[config.mk]
export PLATFORM = asap7
export DESIGN_NAME = datapath_sequencer
export DESIGN_NICKNAME = d
export VERILOG_FILES = /design/src/rtl/datapath_sequencer.sv
export SDC_FILE = /design/constraint.sdc
export NUM_CORES = 1
export LEC_CHECK = 0
export BUFFER_PORTS_ARGS = -buffer_cell BUFx2_ASAP7_75t_R
export CAP_MARGIN = 0
export CORE_MARGIN = 1.2
export CORE_UTILIZATION = 56
export CORNER = TC
export CTS_BUF_LIST = BUFx8_ASAP7_75t_R BUFx16f_ASAP7_75t_R
export DETAILED_ROUTE_END_ITERATION = 10
export GPL_ROUTABILITY_DRIVEN = 0
export PLACE_DENSITY = 0.88
export SYNTH_ARGS = -nofsm -noshare
export SYNTH_HDL_FRONTEND = slang
export SYNTH_SLANG_ARGS = --single-unit
[constraint.sdc]
# times in ps, capacitances in fF
create_clock -name clk -period 740 [get_ports clk]
set_input_delay 185 -clock clk [delete_from_list [all_inputs] [get_ports clk]]
set_output_delay 185 -clock clk [all_outputs]
set_load 2 [all_outputs]
[src/rtl/datapath_sequencer.sv]
// datapath_sequencer: multi-cycle micro-op controller sitting between the
// instruction decoder and the cpu datapath. One command at a time is accepted
// over cmd_valid/cmd_ready, then walked through READ -> EXEC -> (MEM ->
// MEM_WAIT) -> WB, ending with a one-cycle done_valid pulse.
//
// Ports:
//   clk, rst_n            clock, async active-low reset
//   cmd_*                 command handshake + payload (op, alu_op, rs1/rs2/rd, imm)
//   rf_addr_a/b, rf_data_a/b          register-file read port
//   rf_write_en/addr/data             register-file write port
//   alu_input_a/b, alu_operation,
//   alu_result, alu_overflow          ALU interface
//   dm_addr, dm_data_input,
//   dm_write_en, dm_data_output       data memory (synchronous read)
//   done_valid, done_overflow         completion pulse + overflow of that op
//   trap                              sticky overflow trap
//
// Build option: define OVERFLOW_TRAP_EN to make an overflowing ALU op drop its
// writeback and raise a sticky trap that blocks new commands until reset.
// Without it trap is tied 0 and overflowing results are written normally.
module datapath_sequencer #(
  parameter int WORDSIZE = 64
) (
  input  logic                clk,
  input  logic                rst_n,
  input  logic                cmd_valid,
  output logic                cmd_ready,
  input  logic [1:0]          cmd_op,
  input  logic [2:0]          cmd_alu_op,
  input  logic [4:0]          cmd_rs1,
  input  logic [4:0]          cmd_rs2,
  input  logic [4:0]          cmd_rd,
  input  logic [WORDSIZE-1:0] cmd_imm,
  output logic [4:0]          rf_addr_a,
  output logic [4:0]          rf_addr_b,
  input  logic [WORDSIZE-1:0] rf_data_a,
  input  logic [WORDSIZE-1:0] rf_data_b,
  output logic                rf_write_en,
  output logic [4:0]          rf_write_addr,
  output logic [WORDSIZE-1:0] rf_write_data,
  output logic [WORDSIZE-1:0] alu_input_a,
  output logic [WORDSIZE-1:0] alu_input_b,
  output logic [2:0]          alu_operation,
  input  logic [WORDSIZE-1:0] alu_result,
  input  logic                alu_overflow,
  output logic [WORDSIZE-1:0] dm_addr,
  output logic [WORDSIZE-1:0] dm_data_input,
  output logic                dm_write_en,
  input  logic [WORDSIZE-1:0] dm_data_output,
  output logic                done_valid,
  output logic                done_overflow,
  output logic                trap
);

  typedef enum logic [2:0] {IDLE, READ, EXEC, MEM, MEM_WAIT, WB} state_t;

  localparam logic [1:0] OP_RR    = 2'b00;
  localparam logic [1:0] OP_LOAD  = 2'b01;
  localparam logic [1:0] OP_STORE = 2'b10;
  localparam logic [1:0] OP_RI    = 2'b11;

  state_t state, state_nxt;

  // Latched command and per-stage captures. All datapath-facing address/data
  // outputs are driven straight from these, so they hold their last value
  // between ops and are 0 after reset.
  logic [1:0]          op_q;
  logic [2:0]          alu_op_q;
  logic [4:0]          rs1_q, rs2_q, rd_q;
  logic [WORDSIZE-1:0] imm_q, opa_q, opb_q, res_q, ld_q;
  logic                ovf_q;

  logic accept, is_alu, trap_q, suppress_wb;

  assign is_alu = (op_q == OP_RR) || (op_q == OP_RI);
  assign accept = cmd_valid & cmd_ready;

`ifdef OVERFLOW_TRAP_EN
  // An overflowing ALU op is not committed; the trap latches at its WB.
  assign suppress_wb = is_alu & ovf_q;
  always_ff @(posedge clk or negedge rst_n) begin
    if (!rst_n)                          trap_q <= 1'b0;
    else if (state == WB && suppress_wb) trap_q <= 1'b1;
  end
`else
  assign suppress_wb = 1'b0;
  assign trap_q      = 1'b0;
`endif

  assign trap = trap_q;

  always_ff @(posedge clk or negedge rst_n) begin
    if (!rst_n) begin
      state    <= IDLE;
      op_q     <= '0;
      alu_op_q <= '0;
      rs1_q    <= '0;
      rs2_q    <= '0;
      rd_q     <= '0;
      imm_q    <= '0;
      opa_q    <= '0;
      opb_q    <= '0;
      res_q    <= '0;
      ovf_q    <= 1'b0;
      ld_q     <= '0;
    end else begin
      state <= state_nxt;
      if (accept) begin
        op_q     <= cmd_op;
        alu_op_q <= cmd_alu_op;
        rs1_q    <= cmd_rs1;
        rs2_q    <= cmd_rs2;
        rd_q     <= cmd_rd;
        imm_q    <= cmd_imm;
      end
      if (state == READ) begin
        opa_q <= rf_data_a;
        opb_q <= rf_data_b;
      end
      if (state == EXEC) begin
        res_q <= alu_result;
        ovf_q <= alu_overflow;
      end
      // Memory is synchronous-read: data for dm_addr set in MEM is valid here.
      if (state == MEM_WAIT) ld_q <= dm_data_output;
    end
  end

  // Held-value datapath outputs.
  assign rf_addr_a     = rs1_q;
  assign rf_addr_b     = rs2_q;
  assign alu_input_a   = opa_q;
  assign alu_input_b   = (op_q == OP_RR) ? opb_q : imm_q;
  // LOAD/STORE use the ALU purely as an address adder.
  assign alu_operation = is_alu ? alu_op_q : 3'b000;
  assign dm_addr       = res_q;
  assign dm_data_input = opb_q;
  assign rf_write_addr = rd_q;
  assign rf_write_data = (op_q == OP_LOAD) ? ld_q : res_q;

  always_comb begin
    state_nxt     = state;
    cmd_ready     = 1'b0;
    rf_write_en   = 1'b0;
    dm_write_en   = 1'b0;
    done_valid    = 1'b0;
    done_overflow = 1'b0;
    case (state)
      IDLE: begin
        cmd_ready = ~trap_q;
        if (accept) state_nxt = READ;
      end
      READ: state_nxt = EXEC;
      EXEC: state_nxt = is_alu ? WB : MEM;
      MEM: begin
        if (op_q == OP_STORE) begin
          dm_write_en = 1'b1;
          done_valid  = 1'b1;
          state_nxt   = IDLE;
        end else begin
          state_nxt = MEM_WAIT;
        end
      end
      MEM_WAIT: state_nxt = WB;
      WB: begin
        // R0 is hardwired zero in the register file; never write it.
        rf_write_en   = (rd_q != 5'd0) && !suppress_wb;
        done_valid    = 1'b1;
        done_overflow = is_alu & ovf_q;
        state_nxt     = IDLE;
      end
      default: state_nxt = IDLE;
    endcase
  end

endmodule

[asap7_excerpts/config.mk]
# Excerpt of asap7/config.mk
# A value set with ?= is a default, which the design's own settings replace.
export DONT_USE_CELLS          = *x1p*_ASAP7* *xp*_ASAP7*
export DONT_USE_CELLS          += SDF* ICG*
export PLACE_DENSITY ?= 0.60
export MIN_ROUTING_LAYER       ?= M2
export MIN_CLK_ROUTING_LAYER   ?= M4
export MAX_ROUTING_LAYER       ?= M7
[asap7_excerpts/tech.lef]
# Excerpt of asap7/lef/asap7_tech_1x_201209.lef
LAYER M2
  TYPE ROUTING ;
  DIRECTION HORIZONTAL ;
  WIDTH 0.018 ;
  PITCH 0.045 0.036 ;
END M2
LAYER M3
  TYPE ROUTING ;
  DIRECTION VERTICAL ;
  PITCH 0.036 ;
  WIDTH 0.018 ;
END M3
LAYER M4
  TYPE ROUTING ;
  DIRECTION HORIZONTAL ;
  PITCH 0.048 ;
  WIDTH 0.024 ;
END M4
LAYER M5
  TYPE ROUTING ;
  DIRECTION VERTICAL ;
  PITCH 0.048 ;
  WIDTH 0.024 ;
END M5
LAYER M6
  TYPE ROUTING ;
  DIRECTION HORIZONTAL ;
  PITCH 0.064 ;
  WIDTH 0.032 ;
END M6
LAYER M7
  TYPE ROUTING ;
  DIRECTION VERTICAL ;
  PITCH 0.064 ;
  WIDTH 0.032 ;
  TYPE ROUTING ;
  DIRECTION VERTICAL ;
END M7
# Excerpt of asap7/lef/asap7sc7p5t_28_R_1x_220121a.lef
SITE asap7sc7p5t
  CLASS CORE ;
  SIZE 0.054 BY 0.270 ;
END asap7sc7p5t
[asap7_excerpts/setRC.tcl]
# Excerpt of asap7/setRC.tcl
# kohm/um and fF/um, for estimates until the routed wires are extracted.
set_layer_rc -layer M2 -resistance 4.62311E-02 -capacitance 1.84542E-01
set_layer_rc -layer M3 -resistance 3.63251E-02 -capacitance 1.53955E-01
set_layer_rc -layer M4 -resistance 2.03083E-02 -capacitance 1.89434E-01
set_layer_rc -layer M5 -resistance 1.93005E-02 -capacitance 1.71593E-01
set_layer_rc -layer M6 -resistance 1.18619E-02 -capacitance 1.76146E-01
set_layer_rc -layer M7 -resistance 1.25311E-02 -capacitance 1.47030E-01
set_wire_rc -signal -resistance 3.23151E-02 -capacitance 1.73323E-01
set_wire_rc -clock -resistance 5.13971E-02 -capacitance 1.44549E-01
[asap7_excerpts/cells.lib]
/* Excerpt of the cell library that the flow read, with its values unchanged. Cells: for some kinds
   of gate, the type with the most instances after synthesis of run 1. Some cells of the worst setup
   path after layout of run 1 are included. Some of that path's arcs have their delay table, with
   only the index points near the path's slews and loads. The other tables are samples, cut to their
   first index points. All files have the units and conditions of the first. Everything else is left
   out. */
/* asap7/lib/NLDM/asap7sc7p5t_AO_RVT_TT_nldm_211120.lib.gz */
library (asap7sc7p5t_AO_RVT_TT_nldm_211120) {
  delay_model : table_lookup;
  capacitive_load_unit (1,ff);
  leakage_power_unit : "1pW";
  time_unit : "1ps";
  voltage_unit : "1V";
  input_threshold_pct_fall : 50;
  input_threshold_pct_rise : 50;
  nom_temperature : 25;
  nom_voltage : 0.7;
  output_threshold_pct_fall : 50;
  output_threshold_pct_rise : 50;
  slew_lower_threshold_pct_fall : 10;
  slew_lower_threshold_pct_rise : 10;
  slew_upper_threshold_pct_fall : 90;
  slew_upper_threshold_pct_rise : 90;
  operating_conditions (PVT_0P7V_25C) {
    process : 1;
    temperature : 25;
    voltage : 0.7;
  }
  power_lut_template (power_template_7x7_x1) {
    variable_1 : input_transition_time;
    variable_2 : total_output_net_capacitance;
  }
  cell (AO21x1_ASAP7_75t_R) {
    area : 0.08748;
    leakage_power () {
      value : 121.333;
    }
    pin (Y) {
      direction : output;
      function : "(A1 * A2) + (B)";
      internal_power () {
        related_pin : "B";
        when : "(!A1 * !A2)";
        rise_power (power_template_7x7_x1) {
          index_1 ("5, 10");
          index_2 ("0.72, 1.44");
          values ( \
            "0.101072, 0.105126", \
            "0.096912, 0.100737" \
          );
        }
      }
    }
    pin (A1) {
      direction : input;
      capacitance : 0.556025;
      rise_capacitance : 0.556025;
      fall_capacitance : 0.547479;
    }
    pin (A2) {
      direction : input;
      capacitance : 0.57002;
      rise_capacitance : 0.57002;
      fall_capacitance : 0.56961;
    }
    pin (B) {
      direction : input;
      capacitance : 0.570737;
      rise_capacitance : 0.56451;
      fall_capacitance : 0.570737;
    }
  }
}
/* asap7/lib/NLDM/asap7sc7p5t_INVBUF_RVT_TT_nldm_220122.lib.gz */
library (asap7sc7p5t_INVBUF_RVT_TT_nldm_211120) {
  lu_table_template (delay_template_7x7_x1) {
    variable_1 : input_net_transition;
    variable_2 : total_output_net_capacitance;
  }
  cell (BUFx10_ASAP7_75t_R) {
    area : 0.20412;
    pin (Y) {
      direction : output;
      function : "A";
      timing () {
        related_pin : "A";
        timing_sense : positive_unate;
        timing_type : combinational;
        cell_rise (delay_template_7x7_x1) {
          index_1 ("80, 160");
          index_2 ("92.16, 184.32");
          values ( \
            "77.9199, 115.952", \
            "90.4453, 128.637" \
          );
        }
      }
    }
    pin (A) {
      direction : input;
      capacitance : 1.20694;
      rise_capacitance : 1.20694;
      fall_capacitance : 1.20673;
    }
  }
  cell (BUFx2_ASAP7_75t_R) {
    area : 0.0729;
    pin (Y) {
      direction : output;
      function : "A";
      timing () {
        related_pin : "A";
        timing_sense : positive_unate;
        timing_type : combinational;
        cell_rise (delay_template_7x7_x1) {
          index_1 ("5, 10, 20, 40");
          index_2 ("1.44, 2.88");
          values ( \
            "17.1391, 20.4947", \
            "18.9382, 22.2233", \
            "22.2077, 25.515", \
            "27.6291, 31.04" \
          );
        }
      }
    }
    pin (A) {
      direction : input;
      capacitance : 0.534279;
      rise_capacitance : 0.534279;
      fall_capacitance : 0.53423;
    }
  }
  cell (INVx1_ASAP7_75t_R) {
    area : 0.04374;
    leakage_power () {
      value : 51.1588;
    }
    pin (Y) {
      direction : output;
      function : "!A";
    }
    pin (A) {
      direction : input;
      capacitance : 0.619928;
      rise_capacitance : 0.619928;
      fall_capacitance : 0.619647;
    }
  }
}
/* asap7/lib/NLDM/asap7sc7p5t_OA_RVT_TT_nldm_211120.lib.gz */
library (asap7sc7p5t_OA_RVT_TT_nldm_211120) {
  lu_table_template (delay_template_7x7_x1) {
    variable_1 : input_net_transition;
    variable_2 : total_output_net_capacitance;
  }
  cell (OA21x2_ASAP7_75t_R) {
    area : 0.10206;
    leakage_power () {
      value : 177.822;
    }
    pin (Y) {
      direction : output;
      function : "(A1 * B) + (A2 * B)";
      timing () {
        related_pin : "A2";
        timing_sense : positive_unate;
        timing_type : combinational;
        cell_rise (delay_template_7x7_x1) {
          index_1 ("160, 320");
          index_2 ("1.44, 2.88, 5.76");
          values ( \
            "46.9983, 50.9958, 57.5729", \
            "59.203, 63.6629, 70.8794" \
          );
        }
      }
    }
    pin (A1) {
      direction : input;
      capacitance : 0.554684;
      rise_capacitance : 0.547145;
      fall_capacitance : 0.554684;
    }
    pin (A2) {
      direction : input;
      capacitance : 0.584891;
      rise_capacitance : 0.583924;
      fall_capacitance : 0.584891;
    }
    pin (B) {
      direction : input;
      capacitance : 0.572654;
      rise_capacitance : 0.572654;
      fall_capacitance : 0.565111;
    }
  }
}
/* asap7/lib/NLDM/asap7sc7p5t_SEQ_RVT_TT_nldm_220123.lib */
library (asap7sc7p5t_SEQ_RVT_TT_nldm_220123) {
  lu_table_template (delay_template_7x7) {
    variable_1 : input_net_transition;
    variable_2 : total_output_net_capacitance;
  }
  power_lut_template (passive_power_template_7x1) {
    variable_1 : input_transition_time;
  }
  cell (DFFASRHQNx1_ASAP7_75t_R) {
    area : 0.37908;
    leakage_power () {
      value : 288.555;
    }
    pin (QN) {
      direction : output;
      function : "IQN";
      timing () {
        related_pin : "CLK";
        timing_sense : non_unate;
        timing_type : rising_edge;
        cell_fall (delay_template_7x7) {
          index_1 ("5, 10, 20");
          index_2 ("11.52, 23.04");
          values ( \
            "102.26, 141.037", \
            "103.994, 142.767", \
            "107.359, 146.133" \
          );
        }
      }
    }
    pin (CLK) {
      direction : input;
      capacitance : 0.462899;
      rise_capacitance : 0.462899;
      fall_capacitance : 0.461096;
      internal_power () {
        when : "(!D * !RESETN * !SETN * !QN)";
        rise_power (passive_power_template_7x1) {
          index_1 ("5, 10");
          values ( \
            "0.267014, 0.264108" \
          );
        }
      }
    }
    pin (D) {
      direction : input;
      capacitance : 0.561679;
      rise_capacitance : 0.561679;
      fall_capacitance : 0.558755;
    }
    pin (RESETN) {
      direction : input;
      capacitance : 0.73979;
      rise_capacitance : 0.73979;
      fall_capacitance : 0.737324;
    }
    pin (SETN) {
      direction : input;
      capacitance : 1.07945;
      rise_capacitance : 1.07724;
      fall_capacitance : 1.07945;
    }
    ff (IQN,IQNN) {
      clear : "!SETN";
      clocked_on : "CLK";
      next_state : "!D";
      preset : "!RESETN";
    }
  }
}
/* asap7/lib/NLDM/asap7sc7p5t_SIMPLE_RVT_TT_nldm_211120.lib.gz */
library (asap7sc7p5t_SIMPLE_RVT_TT_nldm_211120) {
  lu_table_template (delay_template_7x7_x1) {
    variable_1 : input_net_transition;
    variable_2 : total_output_net_capacitance;
  }
  cell (NAND2x1_ASAP7_75t_R) {
    area : 0.08748;
    pin (Y) {
      direction : output;
      function : "(!A) + (!B)";
      timing () {
        related_pin : "A";
        timing_sense : negative_unate;
        timing_type : combinational;
        cell_rise (delay_template_7x7_x1) {
          index_1 ("80, 160");
          index_2 ("2.88, 5.76");
          values ( \
            "43.9521, 58.3469", \
            "60.5689, 80.4883" \
          );
        }
      }
    }
    pin (A) {
      direction : input;
      capacitance : 0.990183;
      rise_capacitance : 0.990183;
      fall_capacitance : 0.953971;
    }
    pin (B) {
      direction : input;
      capacitance : 0.990331;
      rise_capacitance : 0.988843;
      fall_capacitance : 0.990331;
    }
  }
}
Word-level counts from Yosys, hierarchy flattened
Cells that the tools add are included.

word-level totals
  register bits = 344
  bits of input ports = 344
  word-level logic and storage cells = 40

cells by class
  equality and inequality tests = 9
  multiplexer cells = 13
  bitwise logic cells = 2
  reduce and logical (&&, ||, !) cells = 4

operators with widths
  kind                                                                   count
  64-bit two-way mux                                                     2
  3-bit one-hot mux with 5 select lines                                  1
  3-bit two-way mux                                                      4
  3-bit by 2-bit equality test with 1-bit output, second input constant  2
  3-bit equality test, second input constant                             2
  1-bit two-way mux                                                      5
  5-bit nonzero test                                                     1
  2-bit equality test, second input constant                             2
  3-bit by 1-bit equality test with 1-bit output, second input constant  1
  3-bit logical NOT                                                      1
  1-bit AND                                                              2
  2-bit by 1-bit equality test with 1-bit output, second input constant  1
  2-bit logical NOT                                                      1
  2-bit inequality test, second input constant                           1
  1-bit one-hot mux with 2 select lines                                  1
  1-bit logical OR                                                       1

Logic depth before layout (Yosys ltp)
Gate-level depths: netlist of run 1.

  depth in word-level cells = 5
  mapped depth = 7

Worst setup path before layout of run 1
Ideal clock, no wire load.

  kind = reg-to-output
  from = register state[2]
  to = output rf_write_en
  arrival = 211.1 ps
  data required time = 555.0 ps
  path slack = 343.9 ps
  stages on the path, launching flop included = 7
  path through = DFFASRHQNx1 > BUFx3 > INVx2 > BUFx3 > BUFx3 > AND3x1 > OA21x2

between the ends
  longest elaborated chain between the ends = 2

ends and longest elaborated chain
  what                      line  text
  start: declaration        62    state_t state, state_nxt;
  start signal: assignment  107   state <= state_nxt;
  3-bit equality test       148   case (state)
  1-bit two-way mux         148
  end: declaration          38    output logic rf_write_en,

No other way between the ends.

Worst setup path after layout of run 1
  from = register op_q[1]
  to = output alu_input_b[42]

between the ends
  longest elaborated chain between the ends = 2

ends and longest elaborated chain
  what                      line  text
  start: declaration        67    logic [1:0] op_q;
  start signal: assignment  109   op_q <= cmd_op;
  2-bit logical NOT         133   assign alu_input_b = (op_q == OP_RR) ? opb_q : imm_q;
  64-bit two-way mux        133
  end: declaration          42    output logic [WORDSIZE-1:0] alu_input_b,

No other way between the ends.

The excerpt's cells in the synthesized netlist of run 1
cells by type
  cell type         count  total area (sq um)
  DFFASRHQNx1       344    130.404
  AO21x1            341    29.831
  INVx1             275    12.028
  OA21x2            194    19.800
  BUFx2             119    8.675
  NAND2x1           67     5.861
  other types (18)  411    40.430
  total             1751   247.029

Cell delays on the worst setup path of the routed design of run 1
Extracted parasitics: loads include the wires, and delays are computed at the effective capacitance, not at the whole load.

launch
  kind = reg-to-output
  clock arrival at the launching flip-flop = 84.3 ps

arc by arc
  cell type    timing arc  edges         wire delay to the input (ps)  input slew (ps)  fanout  load capacitance (fF)  arc delay (ps)
  DFFASRHQNx1  CLK -> QN   rise -> fall  0.0                           15.3             22      16.77                  122.2
  NAND2x1      A -> Y      fall -> rise  1.3                           134.0            5       5.48                   71.2
  BUFx10       A -> Y      rise -> rise  0.5                           82.4             107     94.24                  53.0
  OA21x2       A2 -> Y     rise -> rise  72.4                          236.7            1       0.90                   51.2
  BUFx2        A -> Y      rise -> rise  0.1                           16.2             1       2.65                   23.6

end of the path
  arrival = 480.2 ps
  data required time = 555.0 ps
  path slack = 74.8 ps

==> results of run 1 <==
[where the power goes]
| part | total [W] | leakage, nW | switching, W | internal (W) |
|---|---|---|---|---|
| registers | 0.00107 | 59.5 | 0.000134 | 0.000935 |
| clock network | 0.000437 | 13.0 | 0.000199 | 0.000239 |
| logic | 0.00202 | 134 | 0.00110 | 0.000926 |
[cells in the final DEF (no fill, tap or decap), drive strengths merged, types with 2 or more instances in the layout]
cell       Yosys  final
AO21         341    341
OA211          2      2
INV          277    299
AND4         193    193
AND3           3      3
DFFASRHQN    344    344
OR3           69     69
BUF          164    760
TIEHI          1    344
NAND2         67     67
NOR2          89     89
OA21         194    194
[how the worst min path moves through the flow]
stage               startpoint               to  slack [ps]  depth (start not counted)
2_1_floorplan          ld_q[0]          ld_q[0]          68                          2
3_3_place_gp   alu_input_a[24]  alu_input_a[24]          70                          2
3_5_place_dp   alu_input_a[19]  alu_input_a[19]          70                          2
4_1_cts        alu_input_a[31]  alu_input_a[31]          70                          2
5_1_grt        alu_input_a[27]  alu_input_a[27]          72                          2
6_report       alu_input_a[31]  alu_input_a[31]          70                          2
[sequential cells by signal (all words and copies together) (netlist names)]
| register | count |
|---|---|
| rf_addr_a | 5 |
| ovf_q | 1 |
| alu_op_q | 3 |
| imm_q | 64 |
| alu_input_a | 64 |
| op_q | 2 |
| dm_data_input | 64 |
| ld_q | 64 |
| rf_write_addr | 5 |
| rf_addr_b | 5 |
| state | 3 |
| dm_addr | 64 |
[logic make-up after synthesis]
kind of cell / Yosys count
AO/OA/AOI/OAI: 538
XOR/XNOR: 1
buffers and inverters: 441
flip-flops: 344
other: 2
AND/OR/NAND/NOR: 425
[per-stage QoR]
step           power [W]  hold WS [ps]  area [um2]  worst slack [ps]  util (%)
6_report         0.00353          70.1         316              74.8      72.5
5_1_grt          0.00363          71.6         316              77.4      72.5
4_1_cts          0.00351          70.2         315               102      72.4
3_5_place_dp     0.00308          70.0         305               197      70.1
3_3_place_gp     0.00305          70.0         305               211      70.1
2_1_floorplan    0.00255          68.3         262               344         -
[routing by layer]
layer,vias to the layer above,wire [um]
M1,7362,-
M7,-,0
M6,6,0
M5,6,744
M4,532,1480
M3,2592,3450
M2,10995,2060
[critical path: stages (launching register included)]
cell	delay [ps]
DFFASRHQNx1	122
NAND2x1	71
BUFx10	53
OA21x2	51
BUFx2	24
[cell type report]
class / instances / share of cell area, %
clock buffer: 50 / 2.82
clock inverter: 22 / 0.351
inverter: 277 / 3.86
multi-input combinational: 964 / 28.6
sequential: 344 / 41.3
tap: 154 / 1.42
tie: 345 / 4.78
timing repair buffer: 710 / 16.9
==> out/summary.txt, run 1 <==
M4 Usage GRT = 7.88%
Worst Hold Class = flop to flop
Final WL = 7730 um
XOR/XNOR Fraction of Synth Area = 0.0649%
P_leak = 207 nW
Die width = 23.4 um
Seq/Total Area, Yosys = 52.8%
DP Cell Count = 2793
Fmax = 1500 MHz
Site Rows = 77
TritonRoute pass-1 iters = 4
Synthesized area = 247 um2
Vias in the first global route = 19232
Port Buf Inserts = 686
Post-synthesis async set-or-reset flop share = 100%
Clock transition at path regs = 16 ps
Layout cell share with drive strength beyond 1 = 35.7%
Setup Fix Bufs, Post-CTS = 0
Starting Density = 56.7%
Largest family of logic cells by synthesized area = compound AO/OA/AOI/OAI gates
Reg2reg path depth = 6
Global route hottest layer = M2
Failing checks = slew limit
Minimum clock period = 665 ps
# fillers = 1991
Setup crit end = alu_input_b[42]
Leading area contributor after synthesis = DFFASRHQNx1
Kind of critical path = flop to output pin
Hpwl dp = 5750 um
Crit end category = output pin
Largest net degree at the start of global routing = 160
Clock latency on the worst-skew pair = 84 ps
Area fraction of the dominant cell type after synthesis = 52.8%
Post-synthesis adder-cell area fraction = 0%
Htree depth = 2
Hold-fix buffers, CTS = 0
PD cells = 11200 mW/mm2
CTS Buf Count = 42
# diodes = 0
RSZ-0062 raised after global routing = no
Synthesis-stage register bit count = 344
Via density per instance = 7.50
Peak supply drop = 0.00649 V
Compound-gate portion of the synthesized area = 20.2%
Die Span Y = 23.4 um
Post-synthesis cell type count = 24
Hold Vio Cnt, Final = 0
Setup violations, final = 0
Clock root buffer = BUFx8
Non-filler cells, final = 2866
Critical Path Start = op_q[1]
Slew Limit Fails = 102
WP data arrival = 480 ps
Max FO, Critical Path = 107
GR Layer Usage M2 = 34.0%
GRT overflow = 0
Relative slew slack = -18.7%
Final nets = 3028
Core area = 436 um2
M3 Resource Use GR = 30.2%
Ys flop type = DFFASRHQNx1
Initial DRC count = 664
IO Pins = 688
Overall routing resource usage = 16.3%
Setup TNS = 0 ps
Register-to-register setup slack = 230 ps
Most common cell in the synthesized netlist = DFFASRHQNx1
Critical Path RT = 555 ps
RR Endpoint = rf_addr_b[2]
Synth area leaders = DFFASRHQNx1, AO21x1, OA21x2
Num Clock Sinks = 344
Startpoint types = flop
Avg Cell Area, Syn = 0.141 um2
P&R area growth vs syn = 27.8%
WL/cell = 2.70 um
Routed Antenna Nets = 0
Run status = complete, but fails checks
Area of the multi-input gates = 90.2 um2
Routed vias = 21493
Layout Skew = 5.65 ps
Simple-gate share of the synthesized area = 16.2%
Mapped Cells = 1751
RR Startpoint = state[2]
Post-CTS sizing = 0
Post-synth top cells = DFFASRHQNx1, AO21x1, INVx1
Max-Cap Viols = 0
YS warnings = 1
Least-Margin Pin Slew = 380 ps
Longest Clk Path Bufs = 3
Period utilization = 89.9%
Residual DRC = 0
First-pass GRT wire length = 11400 um
Die area = 548 um2
TritonCTS clock tree = built
Register area = 130 um2
(Power assumes the default switching activity.)
==> inputs of run 2 (changes only) <==
--- a/config.mk
+++ b/config.mk
@@ -10,10 +10,11 @@
 export CORE_MARGIN = 1.2
 export CORE_UTILIZATION = 56
 export CORNER = TC
-export CTS_BUF_LIST = BUFx8_ASAP7_75t_R BUFx16f_ASAP7_75t_R
+export CTS_BUF_LIST = BUFx4_ASAP7_75t_R BUFx8_ASAP7_75t_R BUFx16f_ASAP7_75t_R
 export DETAILED_ROUTE_END_ITERATION = 10
 export GPL_ROUTABILITY_DRIVEN = 0
 export PLACE_DENSITY = 0.88
+export RECOVER_POWER = 25
 export SYNTH_ARGS = -nofsm -noshare
 export SYNTH_HDL_FRONTEND = slang
 export SYNTH_SLANG_ARGS = --single-unit
==> run 2 against run 1 <==
  * The run ends with capacitance limit, slew limit unresolved
  * Sequential cell count stayed put
  * First-iteration DRC count up 6.5%
  * Sequential share of layout area down 0.088 points
  * Final area increased by 0.21%
  * Total power is 0.81% higher
  * Sequential power about the same
  * Register-to-register slack gained 9 ps
  * Critical endpoint is now alu_input_b[60]
  * Largest power group unchanged
==> out/summary.txt, run 2 (synthesis results as in run 1) <==
Run status = complete, but fails checks
Failing checks = capacitance limit, slew limit
WP data arrival = 489 ps
Overall routing resource usage = 16.4%
CTS Buf Count = 42
Routed vias = 21554
Slew Limit Fails = 375
Area of the multi-input gates = 90.2 um2
Core area = 436 um2
Peak supply drop = 0.00725 V
Crit end category = output pin
P_leak = 208 nW
Max-Cap Viols = 1
Clock transition at path regs = 16 ps
TritonCTS clock tree = built
Die area = 548 um2
Site Rows = 77
Commonest non-fill, non-tap cell in the layout = BUFx2
Fmax = 1480 MHz
Max FO, Critical Path = 107
Setup violations, final = 0
Longest Clk Path Bufs = 3
Vias in the first global route = 19200
Startpoint types = flop
Relative slew slack = -104%
Minimum clock period = 674 ps
Critical Path RT = 555 ps
PD cells = 11300 mW/mm2
Routed Antenna Nets = 0
Layout cell share with drive strength beyond 1 = 36.3%
CP cell instances = NAND2x1 -> BUFx10 -> OA21x2 -> BUFx2
Post-CTS sizing = 0
Pwr Total = 0.00356 W
Htree depth = 2
CP max stage cell = DFFASRHQNx1
M2 wire length = 2070 um
Worst Hold Class = flop to flop
Max incr delay on CP = 122 ps
Most frequent cells in the layout = BUFx2, DFFASRHQNx1, TIEHIx1, AO21x1, INVx1
Starting Density = 56.7%
Register area = 130 um2
M4 WL = 1480 um
# diodes = 0
Port Buf Inserts = 686
WL/cell = 2.72 um
Kind of critical path = flop to output pin
Least-Margin Pin Slew = 652 ps
Final instance area = 316 um2
Die Span Y = 23.4 um
RSZ-0062 raised after global routing = no
Num Clock Sinks = 344
Via density per instance = 7.52
TritonRoute pass-1 iters = 4
Clock latency on the worst-skew pair = 102 ps
DP Cell Count = 2793
DP Area = 305 um2
Initial DRC count = 707
Hold Vio Cnt, Final = 0
Largest net degree at the start of global routing = 160
Layout Skew = 8.35 ps
IO Pins = 688
Non-filler cells, final = 2867
Final nets = 3029
Period utilization = 91.1%
P&R area growth vs syn = 28.0%
GRT overflow = 0
Hpwl dp = 5750 um
M3 wire len = 3510 um
# fillers = 1974
Setup TNS = 0 ps
Final WL = 7800 um
Die width = 23.4 um
Clock root buffer = BUFx4
Setup Fix Bufs, Post-CTS = 0
Hold-fix buffers, CTS = 0
First-pass GRT wire length = 11400 um
Residual DRC = 0
run 2: worst paths after layout:
check                                 from               to  slack (ps)  depth (start not counted)
min in group asynchronous            rst_n  alu_input_a[15]         231                          1
setup reg to reg                  state[2]   alu_input_a[5]         239                          5
setup / recovery                   op_q[1]  alu_input_b[60]          66                          4
max in group asynchronous            rst_n         ld_q[39]         125                          2
hold / removal             alu_input_a[41]  alu_input_a[41]          70                          2
hold reg to reg            alu_input_a[41]  alu_input_a[41]          70                          2
run 2: report_power, final:
| part | switching, W | internal [W] |
|---|---|---|
| clock | 0.000196 | 0.000263 |
| combinational | 0.00110 | 0.000928 |
| sequential | 0.000134 | 0.000937 |
| total | 0.00143 | 0.00213 |
run 2: cell type report:
cell class	count	share of cell area (%)
Sequential cell	344	41.2
Multi-Input combinational cell	964	28.5
Timing Repair Buffer	711	16.9
Tie cell	345	4.77
Inverter	277	3.85
Clock buffer	67	3.25
Tap cell	154	1.42
Clock inverter	5	0.115
run 2: worst max-delay path, delay by kind of cell, from the launching register on:
family                 cells  cell delay, ps
DFF                        1             122
buffers and inverters      2              76
and+or+nand+nor            1              70
AOI/OAI and AO/OA          1              49
run 2: through the flow:
| step | utilization (%) | hold slack [ps] | setup WS, ps |
|---|---|---|---|
| 2_1_floorplan | - | 68.3 | 344 |
| 3_3_place_gp | 70.1 | 70.0 | 211 |
| 3_5_place_dp | 70.1 | 70.0 | 197 |
| 4_1_cts | 72.5 | 70.4 | 82.9 |
| 5_1_grt | 72.6 | 71.9 | 56.7 |
| 6_report | 72.6 | 69.9 | 65.6 |
run 2: layer usage:
| metal | up-vias | global-route usage, % | share of wire, % |
|---|---|---|---|
| M1 | 7364 | - | - |
| M2 | 11110 | 34.0 | 26 |
| M3 | 2525 | 30.5 | 45 |
| M4 | 531 | 8.08 | 19 |
| M5 | 12 | 9.13 | 9.4 |
| M6 | 12 | 0 | 0 |
| M7 | - | 0.111 | 0.090 |
==> inputs of run 3 (changes only) <==
--- a/config.mk
+++ b/config.mk
@@ -7,8 +7,10 @@
 export LEC_CHECK = 0
 export BUFFER_PORTS_ARGS = -buffer_cell BUFx2_ASAP7_75t_R
 export CAP_MARGIN = 0
+export CELL_PAD_IN_SITES_DETAIL_PLACEMENT = 0
+export CELL_PAD_IN_SITES_GLOBAL_PLACEMENT = 2
 export CORE_MARGIN = 1.2
-export CORE_UTILIZATION = 56
+export CORE_UTILIZATION = 35
 export CORNER = TC
 export CTS_BUF_LIST = BUFx4_ASAP7_75t_R BUFx8_ASAP7_75t_R BUFx16f_ASAP7_75t_R
 export DETAILED_ROUTE_END_ITERATION = 10
==> run 3 against run 2 <==
  * The run still ends with capacitance limit, slew limit unresolved
  * Critical endpoint is now rf_write_data[57]
  * Sequential cell count unchanged
  * Via count down 3.3%
  * Clock skew shrank 0.12 ps
  * Sequential power is essentially flat
  * Register-to-register slack improved by 66 ps
  * Combinational power about the same
  * Clock-buffer cell count down 39
==> out/summary.txt, run 3 (synthesis results as in run 1) <==
Max-Cap Viols = 1
Clock transition at path regs = 16 ps
Commonest non-fill, non-tap cell in the layout = BUFx2
WL/cell = 2.86 um
Vias in the first global route = 18699
Non-filler cells, final = 2926
Pwr Total = 0.00350 W
P&R area growth vs syn = 27.9%
Max FO, Critical Path = 65
Residual DRC = 0
Period utilization = 77.2%
Peak supply drop = 0.00466 V
Setup violations, final = 0
Clock root buffer = BUFx8
Kind of critical path = flop to output pin
DP Cell Count = 2890
Critical Path RT = 555 ps
Fmax = 1750 MHz
Num Clock Sinks = 344
# diodes = 0
Setup ws final = 169 ps
Relative slew slack = -57.5%
Hold Vio Cnt, Final = 0
Least-Margin Pin Slew = 504 ps
M3 wire len = 3730 um
Htree depth = 1
Core area = 694 um2
Largest net degree at the start of global routing = 126
M2 wire length = 2740 um
Layout Skew = 8.23 ps
CP max stage cell = DFFASRHQNx1
Minimum clock period = 571 ps
Max incr delay on CP = 83 ps
Crit path max-delay family = buffers and inverters
CP cell instances = INVx2 -> BUFx3 -> AO21x1 -> OA21x2 -> BUFx2
TritonRoute pass-1 iters = 4
Via density per instance = 7.13
Worst Path Buf+Inv = 3
Routed vias = 20849
P_leak = 205 nW
Hold-fix buffers, CTS = 0
Startpoint types = flop
Setup TNS = 0 ps
PD cells = 11100 mW/mm2
RSZ-0062 raised after global routing = no
M4 WL = 1090 um
Pre-CTS setup slack = 272 ps
Port Buf Inserts = 686
Site Rows = 97
WP data arrival = 386 ps
Starting Density = 35.6%
Initial DRC count = 509
Slew Limit Fails = 208
Die Span Y = 29.0 um
Run status = complete, but fails checks
Hpwl dp = 6170 um
Die area = 839 um2
Layout cell share with drive strength beyond 1 = 35.6%
Failing checks = capacitance limit, slew limit
Final nets = 3014
Die width = 29.0 um
Top Layer Used = M7
Overall routing resource usage = 11.4%
Longest Clk Path Bufs = 3
Post-CTS sizing = 0
Worst Hold Class = flop to flop
Routed Antenna Nets = 0
Most frequent cells in the layout = BUFx2, DFFASRHQNx1, TIEHIx1, AO21x1, INVx1
CTS Buf Count = 21
First-pass GRT wire length = 11900 um
Crit end category = output pin
TritonCTS clock tree = built
Clock latency on the worst-skew pair = 93 ps
Setup Fix Bufs, Post-CTS = 0
IO Pins = 688
Final WL = 8370 um
GRT overflow = 0
Final Util = 45.5%
==> run 3: cell types whose count changed in the layout (fill, tap and decap cells not counted), sizes merged <==
cell,delta
BUF,-33
INV,+3
==> run 3: worst min-delay path, stage by stage, from the launching register on <==
cell and delay [ps]:
DFFASRHQNx1 53, INVx1 10, AO21x1 21
==> run 3: per-stage QoR <==
stage	area, um2	hold slack [ps]
CTS	316	70.0
finish	316	69.7
global route	316	71.8
global placement	308	69.8
detailed placement	308	69.7
floorplan	262	68.3
==> run 3: where the power goes <==
group          switching (W)  internal, W
combinational        0.00111     0.000920
clock               0.000199     0.000210
sequential          0.000117     0.000935
==> run 3: path summary, 6_finish.rpt <==
check,start,end,slack [ps],depth (start not counted)
min in group asynchronous,rst_n,dm_addr[0],181,1
max,op_q[0],rf_write_data[57],169,5
min reg2reg,alu_input_a[12],alu_input_a[12],70,2
max in group asynchronous,rst_n,dm_data_input[45],189,2
max reg2reg,state[0],imm_q[51],306,5
min,alu_input_a[12],alu_input_a[12],70,2
==> run 3: final cells by class <==
cell class | instances | area, um2
fillers | 3791 | 378
flip-flops and latches | 344 | 130
multi-input cells | 964 | 90.2
repair buffers | 717 | 53.1
tie cells | 345 | 15.1
inverters | 277 | 12.2
clock buffers | 28 | 7.30
well taps | 243 | 7.09
clock inverters | 8 | 0.612
==> run 3: routing by layer <==
metal  up-vias  global-route usage [%]
M6           2                       0
M2       11433                    24.1
M3        1599                    21.4
M7           -                       0
M1        7319                       -
M4         492                    5.00
M5           4                    5.92
